File: src/rtl/cam_pkg.sv
// Shared types and constants for the camera-bus test-pattern transmitter.
package cam_pkg;

   typedef enum logic [2:0] {
      ST_IDLE,
      ST_VSYNC,
      ST_VBACK,
      ST_ACTIVE,
      ST_VFRONT
   } cam_state_e;

   typedef enum logic [1:0] {
      PAT_BARS    = 2'd0,
      PAT_RAMP    = 2'd1,
      PAT_CHECKER = 2'd2,
      PAT_SOLID   = 2'd3
   } pattern_e;

   localparam logic [15:0] BAR_WHITE   = 16'hFFFF;
   localparam logic [15:0] BAR_YELLOW  = 16'hFFE0;
   localparam logic [15:0] BAR_CYAN    = 16'h07FF;
   localparam logic [15:0] BAR_GREEN   = 16'h07E0;
   localparam logic [15:0] BAR_MAGENTA = 16'hF81F;
   localparam logic [15:0] BAR_RED     = 16'hF800;
   localparam logic [15:0] BAR_BLUE    = 16'h001F;
   localparam logic [15:0] BAR_BLACK   = 16'h0000;

   function automatic logic [15:0] bar_color(input logic [2:0] idx);
      case (idx)
         3'd0:    return BAR_WHITE;
         3'd1:    return BAR_YELLOW;
         3'd2:    return BAR_CYAN;
         3'd3:    return BAR_GREEN;
         3'd4:    return BAR_MAGENTA;
         3'd5:    return BAR_RED;
         3'd6:    return BAR_BLUE;
         default: return BAR_BLACK;
      endcase
   endfunction

   // Bits needed to hold 0..max_val; never less than one bit.
   function automatic int cnt_width(input int max_val);
      return (max_val < 2) ? 1 : $clog2(max_val + 1);
   endfunction

   function automatic int max_int(input int a, input int b);
      return (a > b) ? a : b;
   endfunction

endpackage

File: src/rtl/cam_pattern_gen.sv
// Combinational RGB565 test-pattern source: (column, line, pattern) -> pixel.
module cam_pattern_gen
   import cam_pkg::*;
#(
   parameter int          H_ACTIVE    = 640,
   parameter logic [15:0] SOLID_COLOR = 16'hF800,
   parameter int          X_W         = cnt_width(H_ACTIVE - 1)
) (
   input  logic [X_W-1:0] x,
   input  logic [9:0]     y,
   input  pattern_e       sel,
   output logic [15:0]    pixel
);

   logic [15:0] x_ext;
   logic [31:0] x_times8;
   logic [2:0]  bar;

   // NOTE: every signal written here gets a value before any branch, so no latch is inferred.
   always_comb begin
      x_ext    = 16'(x);
      x_times8 = 32'(x) << 3;
      // Bar index = floor(x*8/H_ACTIVE), found by comparing against constant thresholds.
      bar = '0;
      for (int k = 1; k < 8; k++) begin
         if (x_times8 >= 32'(k * H_ACTIVE)) bar = bar + 3'd1;
      end

      pixel = SOLID_COLOR;
      case (sel)
         PAT_BARS:    pixel = bar_color(bar);
         PAT_RAMP:    pixel = x_ext;
         PAT_CHECKER: pixel = (x_ext[3] ^ y[3]) ? 16'hFFFF : 16'h0000;
         PAT_SOLID:   pixel = SOLID_COLOR;
         default:     pixel = SOLID_COLOR;
      endcase
   end

endmodule

File: src/rtl/cam_pattern_tx.sv
// Emulates an 8-bit parallel camera bus (VSYNC/HREF/bytes) carrying RGB565 test frames,
// high byte first. Outputs are registered from next-state values so they align with state.
module cam_pattern_tx
   import cam_pkg::*;
#(
   parameter int          H_ACTIVE    = 640,
   parameter int          H_BLANK     = 144,
   parameter int          V_ACTIVE    = 480,
   parameter int          VSYNC_LINES = 3,
   parameter int          V_BACK      = 17,
   parameter int          V_FRONT     = 10,
   parameter logic [15:0] SOLID_COLOR = 16'hF800
) (
   input  logic       CamPCLK,
   input  logic       resetN,
   input  logic       enable,
   input  logic [1:0] patternSel,
   output logic       CamVSYNC,
   output logic       HREF,
   output logic [7:0] PixData,
   output logic       frameDone,
   output logic [9:0] lineCount
);

   localparam int LINE_LEN  = 2 * H_ACTIVE + H_BLANK;
   localparam int MAX_LINES = max_int(max_int(V_ACTIVE, VSYNC_LINES), max_int(V_BACK, V_FRONT));
   localparam int BYTE_W    = cnt_width(LINE_LEN - 1);
   localparam int LINE_W    = cnt_width(MAX_LINES - 1);
   localparam int X_W       = cnt_width(H_ACTIVE - 1);

   localparam logic [BYTE_W-1:0] BYTE_LAST   = BYTE_W'(LINE_LEN - 1);
   localparam logic [BYTE_W-1:0] HREF_BYTES  = BYTE_W'(2 * H_ACTIVE);
   localparam logic [LINE_W-1:0] VSYNC_LAST  = LINE_W'(VSYNC_LINES - 1);
   localparam logic [LINE_W-1:0] VBACK_LAST  = LINE_W'(V_BACK - 1);
   localparam logic [LINE_W-1:0] ACTIVE_LAST = LINE_W'(V_ACTIVE - 1);
   localparam logic [LINE_W-1:0] VFRONT_LAST = LINE_W'(V_FRONT - 1);

   cam_state_e        state_q, state_d;
   logic [BYTE_W-1:0] byte_cnt_q, byte_cnt_d;
   logic [LINE_W-1:0] line_cnt_q, line_cnt_d;
   pattern_e          pattern_q, pattern_d;
   logic              vsync_q, vsync_d;
   logic              href_q, href_d;
   logic [7:0]        pix_data_q, pix_data_d;
   logic              frame_done_q, frame_done_d;
   logic [9:0]        line_count_q, line_count_d;

   logic              line_end;
   logic [LINE_W-1:0] lines_last;
   logic [X_W-1:0]    pix_x;
   logic [15:0]       pixel;

   always_comb begin
      state_d    = state_q;
      byte_cnt_d = byte_cnt_q;
      line_cnt_d = line_cnt_q;
      pattern_d  = pattern_q;
      line_end   = (byte_cnt_q == BYTE_LAST);
      lines_last = '0;
      case (state_q)
         ST_VSYNC:  lines_last = VSYNC_LAST;
         ST_VBACK:  lines_last = VBACK_LAST;
         ST_ACTIVE: lines_last = ACTIVE_LAST;
         ST_VFRONT: lines_last = VFRONT_LAST;
         default:   lines_last = '0;
      endcase

      if (state_q == ST_IDLE) begin
         byte_cnt_d = '0;
         line_cnt_d = '0;
         if (enable) begin
            state_d   = ST_VSYNC;
            pattern_d = pattern_e'(patternSel);
         end
      end else if (!line_end) begin
         byte_cnt_d = byte_cnt_q + 1'b1;
      end else begin
         byte_cnt_d = '0;
         if (line_cnt_q != lines_last) begin
            line_cnt_d = line_cnt_q + 1'b1;
         end else begin
            line_cnt_d = '0;
            case (state_q)
               ST_VSYNC:  state_d = ST_VBACK;
               ST_VBACK:  state_d = ST_ACTIVE;
               ST_ACTIVE: state_d = ST_VFRONT;
               ST_VFRONT: begin
                  // enable is only consulted here, so a frame in flight always completes.
                  if (enable) begin
                     state_d   = ST_VSYNC;
                     pattern_d = pattern_e'(patternSel);
                  end else begin
                     state_d = ST_IDLE;
                  end
               end
               default:   state_d = ST_IDLE;
            endcase
         end
      end
   end

   assign line_count_d = (state_d == ST_ACTIVE)                          ? 10'(line_cnt_d) :
                         (state_d == ST_VSYNC && state_q != ST_VSYNC)    ? 10'd0 :
                                                                           line_count_q;
   assign pix_x = X_W'(byte_cnt_d >> 1);

   cam_pattern_gen #(
      .H_ACTIVE    (H_ACTIVE),
      .SOLID_COLOR (SOLID_COLOR),
      .X_W         (X_W)
   ) u_pattern_gen (
      .x     (pix_x),
      .y     (line_count_d),
      .sel   (pattern_q),
      .pixel (pixel)
   );

   always_comb begin
      vsync_d      = (state_d == ST_VSYNC);
      href_d       = (state_d == ST_ACTIVE) && (byte_cnt_d < HREF_BYTES);
      frame_done_d = (state_d == ST_VFRONT) && (line_cnt_d == VFRONT_LAST) &&
                     (byte_cnt_d == BYTE_LAST);
      pix_data_d   = 8'h00;
      if (href_d) pix_data_d = byte_cnt_d[0] ? pixel[7:0] : pixel[15:8];
   end

   // NOTE: state is updated with non-blocking assignments so every flop samples pre-edge values.
   always_ff @(posedge CamPCLK or negedge resetN) begin
      if (!resetN) begin
         state_q      <= ST_IDLE;
         byte_cnt_q   <= '0;
         line_cnt_q   <= '0;
         pattern_q    <= PAT_BARS;
         vsync_q      <= 1'b0;
         href_q       <= 1'b0;
         pix_data_q   <= 8'h00;
         frame_done_q <= 1'b0;
         line_count_q <= 10'd0;
      end else begin
         state_q      <= state_d;
         byte_cnt_q   <= byte_cnt_d;
         line_cnt_q   <= line_cnt_d;
         pattern_q    <= pattern_d;
         vsync_q      <= vsync_d;
         href_q       <= href_d;
         pix_data_q   <= pix_data_d;
         frame_done_q <= frame_done_d;
         line_count_q <= line_count_d;
      end
   end

   assign CamVSYNC  = vsync_q;
   assign HREF      = href_q;
   assign PixData   = pix_data_q;
   assign frameDone = frame_done_q;
   assign lineCount = line_count_q;

endmodule

File: config.mk
export PLATFORM = ihp-sg13g2
export DESIGN_NAME = cam_pattern_tx
export DESIGN_NICKNAME = d
export VERILOG_FILES = /design/src/rtl/cam_pkg.sv /design/src/rtl/cam_pattern_gen.sv /design/src/rtl/cam_pattern_tx.sv
export SDC_FILE = /design/constraint.sdc
export NUM_CORES = 1
export LEC_CHECK = 0
export BUFFER_PORTS_ARGS = -buffer_cell sg13g2_buf_1
export CAP_MARGIN = 10
export CORE_MARGIN = 20
export CORE_UTILIZATION = 54
export DETAILED_ROUTE_END_ITERATION = 10
export PLACE_DENSITY = 0.87
export SLEW_MARGIN = 25
export SYNTH_ARGS = -nofsm -noshare
export SYNTH_HDL_FRONTEND = slang
export SYNTH_SLANG_ARGS = --single-unit
export TNS_END_PERCENT = 100
File: constraint.sdc
create_clock -name CamPCLK -period 1.8 [get_ports CamPCLK]
set_clock_uncertainty 0.05 [all_clocks]
set_input_delay 0.18 -clock CamPCLK [delete_from_list [all_inputs] [get_ports CamPCLK]]
set_output_delay 0.18 -clock CamPCLK [all_outputs]
set_load 0.01 [all_outputs]
==> results_dict.tcl, run 1 <==
set metrics [dict create \
    worstHoldEndpoint "pattern_q[1]" \
    rows 24 \
    fin_util_pct 70.19 \
    syn_nets 316 \
    gp_congestion 0.4854 \
    power_uw 2387 \
    reg2reg_to "PixData[5]" \
    criticalPathCategory "reg2reg" \
    hold_start "patternSel[1]" \
    worstRegToRegCells 12 \
    fmax_mhz 494.6 \
    grt_antenna_before_repair 0 \
    maxCapViolations 0 \
    peakVddDrop_v 0.005187 \
    rsz0062_at_grt "yes" \
    drv_fanout 0 \
    nNetsFinal 441 \
    hold_violations 0 \
    core-area_mm2 0.008491 \
    synth_cells 311 \
    layout.cells.non_filler 437 \
    fill_cells 375 \
    drt_wl_total_um 10980 \
    synth-seq-area-share_pct 45.97 \
    grt_pass1_vias 2667 \
    r2r-start "byte_cnt_q[2]" \
    routed-via-count 2887 \
    num_io_pins 26 \
    postSynthAreaPerCell_um2 15.42 \
    ant_nets 0 \
    grt_pass1_wl_um 16780 \
    root_buffer "buf_4" \
    synth_seq_cells 45 \
    wl_per_cell_um 25.13 \
    h-tree-depth 3 \
    ctsHoldBuffers 0 \
    whs_path_depth 3 \
    violations "negative setup slack" \
    clockBufferDepth 2 \
    cts_tree "built" \
    clkTransAtPathRegs_ns 0.05 \
    avgViaCountPerCell 6.606 \
    final_cell_mix "buf_1 (108), dfrbpq_1 (44), o21ai_1 (31), nor2_1 (27), nand2_1 (22)" \
    status "finished, violations left" \
    layout_setup_ws_ns -0.2219 \
    grtUsageTotal_pct 8.342 \
    critPathLaunchType "register" \
    syn_area_mm2 0.004795 \
    ys.flop_type "dfrbpq_1" \
    dp_cells 410 \
    synth.distinct_cells 32 \
    cts-buffers-inserted 9 \
    reg2reg_slack_ns -0.22 \
    setup_viol_count_final 16 \
    fin_crit_sh_pct 112.3 \
    period_needed_ns 2.022 \
    dieWidth_um 134.2 \
    min_path_type "in2reg" \
    crit_path_max_fanout 5 \
    worstPathRequired_ns 1.86 \
    worst_pin_slew_ns 0.3028 \
    grt_max_degree 9 \
    nWellTaps 0 \
    route.detailed.drc 0 \
    grt_overflow 0 \
    finalMaxSlewViolations 0 \
    die_area_mm2 0.01802 \
    antenna_cells 0 \
    area_delta_synth_final_pct 24.29 \
    layout_commonest_cell "buf_1" \
    worstPathArrival_ns 2.08 \
    p_leak_uw 0.1949 \
    ys.warnings.count 1 \
    first_pass_iters 4 \
    drive_above_1_share_pct 13.04 \
    drt_iter0_drc 205 \
    slew_headroom_pct 87.92 \
    power_density_mw_per_mm2 400.5 \
    clock_latency_ns 0.23 \
    hpwl_um 7717 \
    end_kind "register" \
    start_util_pct 56.47 \
    cts_sinks 45 \
    die_h_um 134.2 \
    placement.io_buffers 24 \
]
worst max-delay path by stage:
stage	cells after the start	slack [ns]	start	endpoint
2_1_floorplan	11	-0.18	byte_cnt_q[0]	PixData[0]
3_3_place_gp	12	-0.06	byte_cnt_q[3]	PixData[1]
3_5_place_dp	9	-0.24	byte_cnt_q[2]	PixData[5]
4_1_cts	10	-0.14	byte_cnt_q[3]	PixData[1]
5_1_grt	12	-0.31	byte_cnt_q[2]	PixData[5]
6_report	12	-0.22	byte_cnt_q[2]	PixData[5]
final cells by class:
type                    instances  area [um^2]  share of cell area [%]
inverters                      16        87.09                   1.461
tie cells                       1        7.258                  0.1218
multi-input cells             233         2460                   41.28
flip-flops and latches         45         2206                   37.02
clock buffers                   9        130.6                   2.192
clock inverters                 3        16.33                  0.2740
repair buffers                130         1052                   17.66
worst max-delay path, cell delays in order (launching register included):
cell and delay [ns]:
dfrbpq_2 0.19, nand4_1 0.21, buf_1 0.13, or4_1 0.20, o21ai_1 0.16, nand3_1 0.12, a221oi_1 0.17, buf_2 0.12
mux2_2 0.21, buf_1 0.08, o21ai_1 0.09, buf_2 0.13, a21oi_1 0.04
registers in the layout, indices dropped and copies added (netlist names):
| signal | cells |
|---|---|
| frameDone | 1 |
| state_q | 3 |
| pattern_q | 2 |
| lineCount | 9 |
| CamVSYNC | 1 |
| line_cnt_q | 9 |
| HREF | 1 |
| PixData | 8 |
| byte_cnt_q | 11 |
cell usage after synthesis (6+ instances only):
cell type / count / share of area, %
dfrbpq_1: 45 / 46
o21ai_1: 31 / 5.9
nor2_1: 30 / 4.5
nand2_1: 27 / 4.1
a21oi_1: 23 / 4.4
inv_1: 16 / 1.8
nor3_1: 12 / 2.3
a221oi_1: 11 / 3.3
buf_1: 11 / 1.7
and2_1: 10 / 1.9
nor2b_1: 10 / 1.9
xnor2_1: 9 / 2.7
nand3_1: 8 / 1.5
nand4_1: 8 / 1.8
nand2b_1: 7 / 1.3
xor2_1: 7 / 2.1
nor4_1: 6 / 1.4
metal layers:
| layer | routed length, um | global-route usage [%] | vias up |
|---|---|---|---|
| Metal5 | 70 | 0 | - |
| Metal4 | 1027 | 0 | 13 |
| Metal3 | 4436 | 11.90 | 162 |
| Metal2 | 5445 | 22.91 | 1323 |
| Metal1 | - | - | 1389 |
logic make-up (layout without fill, tap and decap cells):
family / after synthesis / count (layout) / synth area share, %
AO/OA/AOI/OAI: 68 / 68 / 14.30
buffers and inverters: 32 / 158 / 4.957
multiplexers: 5 / 5 / 1.930
XOR/XNOR: 16 / 16 / 4.843
AND/OR/NAND/NOR: 144 / 144 / 27.85
other: 1 / 1 / 0.1513
flip-flops: 45 / 45 / 45.97
power breakdown:
part / internal [uW] / switching [uW] / total, uW
sequential: 1460 / 40.8 / 1500
combinational: 175 / 292 / 466
clock: 189 / 232 / 421
total: 1820 / 565 / 2390
repair_timing:
item | 4_1_cts | 5_1_grt
setup buffers | 10 | 7
gates resized for setup | 9 | 28
endpoints found under the setup margin | 16 | 26
pin swaps | 9 | 19
metrics by stage:
step	setup TNS, ns	hold WS, ns	setup slack [ns]	instance area, um^2
3_5_place_dp	-2.364	0.2477	-0.2431	5507
3_3_place_gp	-0.3110	0.2408	-0.05570	5507
2_1_floorplan	-1.347	0.2256	-0.1772	4799
5_1_grt	-3.702	0.03710	-0.3141	5960
6_report	-1.934	0.06332	-0.2219	5960
4_1_cts	-1.069	0.04833	-0.1436	5770
(Power assumes the default switching activity.)
==> inputs of run 2 (changes only) <==
Settings changed: CELL_PAD_IN_SITES_DETAIL_PLACEMENT set to 0, CELL_PAD_IN_SITES_GLOBAL_PLACEMENT set to 1, CORE_UTILIZATION 54 to 43.
==> results_dict.tcl, run 2 (synthesized netlist as in run 1, its figures left out) <==
set metrics [dict create \
    worstPathRequired_ns 1.86 \
    nNetsFinal 447 \
    peakVddDrop_v 0.005338 \
    setup_viol_count_final 8 \
    fin_util_pct 55.62 \
    criticalPathCategory "reg2reg" \
    hold_violations 0 \
    fill_cells 616 \
    cts-buffers-inserted 9 \
    root_buffer "buf_4" \
    multiInputGateArea_mm2 0.002442 \
    hold_start "patternSel[1]" \
    h-tree-depth 3 \
    routed-via-count 2693 \
    p_sw_uw 532.8 \
    regArea_mm2 0.002205 \
    antenna_cells 0 \
    fin_crit_sh_pct 107.2 \
    r2r-start "byte_cnt_q[1]" \
    placement.io_buffers 24 \
    wl_per_cell_um 22.44 \
    clock_latency_ns 0.23 \
    reg2reg_slack_ns -0.13 \
    p_int_uw 1834 \
    clockBufferDepth 2 \
    drv_fanout 0 \
    ctsHoldBuffers 0 \
    final_cell_mix "buf_1 (112), dfrbpq_1 (45), o21ai_1 (31), nor2_1 (26), nand2_1 (25)" \
    worstHoldEndpoint "pattern_q[1]" \
    drt_iter0_drc 154 \
    gp_congestion 0.4920 \
    largest_reg_flops 11 \
    cts_tree "built" \
    whs_path_depth 3 \
    worstPathArrival_ns 1.99 \
    finalMaxSlewViolations 0 \
    p_seq_share_pct 63.4 \
    nWellTaps 0 \
    area_delta_synth_final_pct 24.44 \
    worstRegToRegCells 12 \
    cts_sinks 45 \
    power_density_mw_per_mm2 396.7 \
    grt_pass1_vias 2697 \
    grt_max_degree 9 \
    grt_overflow 0 \
    fmax_mhz 518.2 \
    regMostFlops "byte_cnt_q" \
    drt_wl_total_um 9942 \
    slew_headroom_pct 90.95 \
    dp_cells 408 \
    num_io_pins 26 \
    route.detailed.drc 0 \
    rows 27 \
    min_path_type "in2reg" \
    period_needed_ns 1.930 \
    maxCapViolations 0 \
    die_h_um 145.6 \
    layout.cells.non_filler 443 \
    clkTransAtPathRegs_ns 0.04 \
    share_comb_of_total_power_pct 19.5 \
    drive_above_1_share_pct 12.19 \
    rsz0062_at_grt "yes" \
    violations "negative setup slack" \
    pwr-share-clk_pct 17.2 \
    switching_share_pct 22.51 \
    avgViaCountPerCell 6.079 \
    p_leak_uw 0.3226 \
    crit_path_max_fanout 5 \
    status "finished, violations left" \
    end_kind "register" \
    dieWidth_um 145.6 \
    reg2reg_to "PixData[4]" \
    die_area_mm2 0.02120 \
    grt_antenna_before_repair 0 \
    hpwl_um 7836 \
    start_util_pct 44.70 \
    layout_commonest_cell "buf_1" \
    layout_setup_ws_ns -0.1298 \
    grt_pass1_wl_um 16010 \
    core-area_mm2 0.01073 \
    first_pass_iters 4 \
    critPathLaunchType "register" \
    ant_nets 0 \
    grtUsageTotal_pct 6.524 \
    worst_pin_slew_ns 0.2270 \
]
-- run 2: power by group through the flow --
stage,logic [uW],registers [uW],clock network [uW]
3_5_place_dp,413,1520,0
4_1_cts,446,1500,420
2_1_floorplan,236,1530,0
5_1_grt,511,1500,454
6_report,461,1500,407
3_3_place_gp,408,1510,0
-- run 2: area by class of cell --
cell class	instances	share of cell area, %
multi-input cells	233	40.92
repair buffers	136	18.09
clock inverters	3	0.2736
clock buffers	9	2.189
flip-flops and latches	45	36.94
tie cells	1	0.1216
inverters	16	1.459
-- run 2: routing by layer --
metal / vias up / part of all wire (%) / routed length [um] / GRT usage, %
Metal5: - / 0.41 / 41 / 0
Metal3: 73 / 43 / 4316 / 10.16
Metal4: 4 / 4.8 / 475 / 0
Metal2: 1222 / 51 / 5109 / 16.73
Metal1: 1394 / - / - / -
-- run 2: worst max path at each step --
stage | startpoint | slack (ns) | cells past startpoint | to
4_1_cts | byte_cnt_q[3] | -0.03 | 11 | PixData[5]
2_1_floorplan | byte_cnt_q[0] | -0.18 | 11 | PixData[0]
3_3_place_gp | byte_cnt_q[3] | -0.07 | 11 | PixData[0]
3_5_place_dp | byte_cnt_q[2] | -0.14 | 11 | PixData[0]
5_1_grt | byte_cnt_q[1] | -0.25 | 11 | PixData[5]
6_report | byte_cnt_q[1] | -0.13 | 12 | PixData[4]
-- run 2: stage by stage --
step                hold slack [ns]  setup WS (ns)  TNS (ns)  instance area [um^2]  total power (uW)
floorplan                    0.2256        -0.1772    -1.347                  4799              1765
finish                      0.05792        -0.1298   -0.9422                  5968              2367
detailed placement           0.2416        -0.1414    -1.021                  5518              1930
CTS                         0.04823       -0.02798   -0.1584                  5824              2364
global route                0.03949        -0.2451    -2.219                  5968              2469
global placement             0.2416       -0.07282   -0.5243                  5518              1922
-- run 2: what timing repair did --
| action | in CTS | in global routing |
|---|---|---|
| gates resized for setup | 12 | 13 |
| setup endpoints to repair | 11 | 18 |
| hold endpoints to repair | 0 | 0 |
| setup buffers | 11 | 16 |
| pin swaps | 6 | 19 |
-- run 2: worst max-delay path: stages, from the launching register on --
cell and delay (ns):
dfrbpq_1 0.19, nand4_1 0.16, nor4_2 0.23, nand4_1 0.16
buf_1 0.12, nor4_1 0.19, a221oi_1 0.08, buf_2 0.10
mux2_2 0.17, buf_8 0.09, o21ai_1 0.09, buf_2 0.13
a21oi_1 0.04
==> inputs of run 3 (changes only) <==
Settings changed: BUFFER_PORTS_ARGS -buffer_cell sg13g2_buf_1 to -buffer_cell sg13g2_buf_4, CORE_UTILIZATION 43 to 47, PLACE_DENSITY 0.87 to 0.9.
Clock period 1.8 ns to 2.2 ns, I/O delays scaled along.
==> results_dict.tcl, run 3 (synthesized netlist as in run 1, its figures left out) <==
set metrics [dict create \
    ctsHoldBuffers 0 \
    finalMaxSlewViolations 0 \
    rows 26 \
    power_density_mw_per_mm2 343.2 \
    setup_viol_count_final 0 \
    clock_latency_ns 0.23 \
    die_area_mm2 0.01988 \
    p_leak_uw 0.3013 \
    place_area_mm2 0.005294 \
    fin_crit_sh_pct 98.33 \
    criticalPathCategory "reg2reg" \
    maxCapViolations 0 \
    num_io_pins 26 \
    placement.io_buffers 24 \
    worstPathRequired_ns 2.24 \
    crit_path_max_fanout 5 \
    grt_overflow 0 \
    fmax_mhz 462.3 \
    wl_per_cell_um 24.11 \
    period_needed_ns 2.163 \
    layout.cells.non_filler 375 \
    routed-via-count 2441 \
    route.detailed.drc 0 \
    pre_cts_ws_ns 0.1013 \
    multiInputGateArea_mm2 0.002346 \
    final_area_mm2 0.005467 \
    hpwl_um 7109 \
    gp_congestion 0.4998 \
    worst_pin_slew_ns 0.3584 \
    drv_fanout 0 \
    whs_ns 0.1130 \
    cts_tree "built" \
    dp_cells 360 \
    layout_commonest_cell "dfrbpq_1" \
    clockBufferDepth 2 \
    area_delta_synth_final_pct 14.00 \
    tns_ns 0 \
    nNetsFinal 379 \
    start_util_pct 48.41 \
    h-tree-depth 3 \
    ant_nets 0 \
    dieWidth_um 141.0 \
    drt_wl_total_um 9040 \
    grt_antenna_before_repair 0 \
    critPathLaunchType "register" \
    slew_headroom_pct 85.71 \
    final_cell_mix "dfrbpq_1 (45), buf_1 (40), buf_4 (33), o21ai_1 (31), nor2_1 (30)" \
    clkTransAtPathRegs_ns 0.04 \
    avgViaCountPerCell 6.509 \
    cts-buffers-inserted 9 \
    nWellTaps 0 \
    root_buffer "buf_4" \
    grt_max_degree 9 \
    worstPathArrival_ns 2.20 \
    first_pass_iters 4 \
    hold_violations 0 \
    end_kind "register" \
    status "finished, final reports clean" \
    layout_setup_ws_ns 0.03678 \
    peakVddDrop_v 0.002932 \
    antenna_cells 0 \
    largest_reg_flops 11 \
    drive_above_1_share_pct 10.67 \
    drt-metal2-wl_um 4498 \
    grtUsageTotal_pct 6.488 \
    cts_sinks 45 \
    drt_iter0_drc 186 \
    grt_pass1_vias 2433 \
    regArea_mm2 0.002205 \
    dr_wl_metal3_um 4053 \
    min_path_type "in2reg" \
    grt_pass1_wl_um 14590 \
    die_h_um 141.0 \
    regMostFlops "byte_cnt_q" \
    routed-wl-metal4_um 488 \
    fill_cells 563 \
    core-area_mm2 0.009907 \
]
run 3: layout make-up:
class | count | area share [%]
sequential | 45 | 40.33
timing repair buffer | 68 | 12.35
tie | 1 | 0.1328
clock inverter | 3 | 0.2987
inverter | 16 | 1.593
multi-input combinational | 233 | 42.91
clock buffer | 9 | 2.390
run 3: path summary, 6_finish.rpt:
kind / start / endpoint / slack (ns) / depth (start not counted)
worst max-delay path: byte_cnt_q[3] / PixData[5] / 0.04 / 9
worst min-delay path: patternSel[1] / pattern_q[1] / 0.11 / 3
worst max register to register: byte_cnt_q[3] / PixData[5] / 0.04 / 9
worst min register to register: lineCount[6] / lineCount[6] / 0.26 / 2
max in group asynchronous: resetN / PixData[4] / 1.42 / 3
min in group asynchronous: resetN / byte_cnt_q[8] / 0.15 / 1
run 3: what timing repair did:
action | CTS | global route
endpoints found under the setup margin | 0 | 6
endpoints found under the hold margin | 0 | 0
gates resized for setup | 0 | 0
setup buffers | 0 | 3
run 3: per-stage QoR:
| step | util (%) | power, uW |
|---|---|---|
| floorplan | - | 1444 |
| global placement | 53.44 | 1541 |
| detailed placement | 53.44 | 1548 |
| CTS | 54.93 | 1880 |
| global route | 55.18 | 1948 |
| finish | 55.18 | 1876 |
run 3: report_power, final:
part	switching, uW	internal, uW
sequential	52.5	1190
combinational	185	116
clock	175	154
run 3: per-layer routing:
layer	GRT usage [%]	part of all wire, %
Metal4	0	5.4
Metal5	0	0
Metal3	10.24	45
Metal2	16.50	50
run 3: worst max-delay path, cell delays in order, from the launching register on:
cell,delay [ns]
dfrbpq_1,0.22
nand4_1,0.14
buf_2,0.12
nor4_2,0.22
nand4_1,0.21
a21o_1,0.17
a221oi_1,0.22
mux2_2,0.26
nor4_1,0.28
a21oi_1,0.13
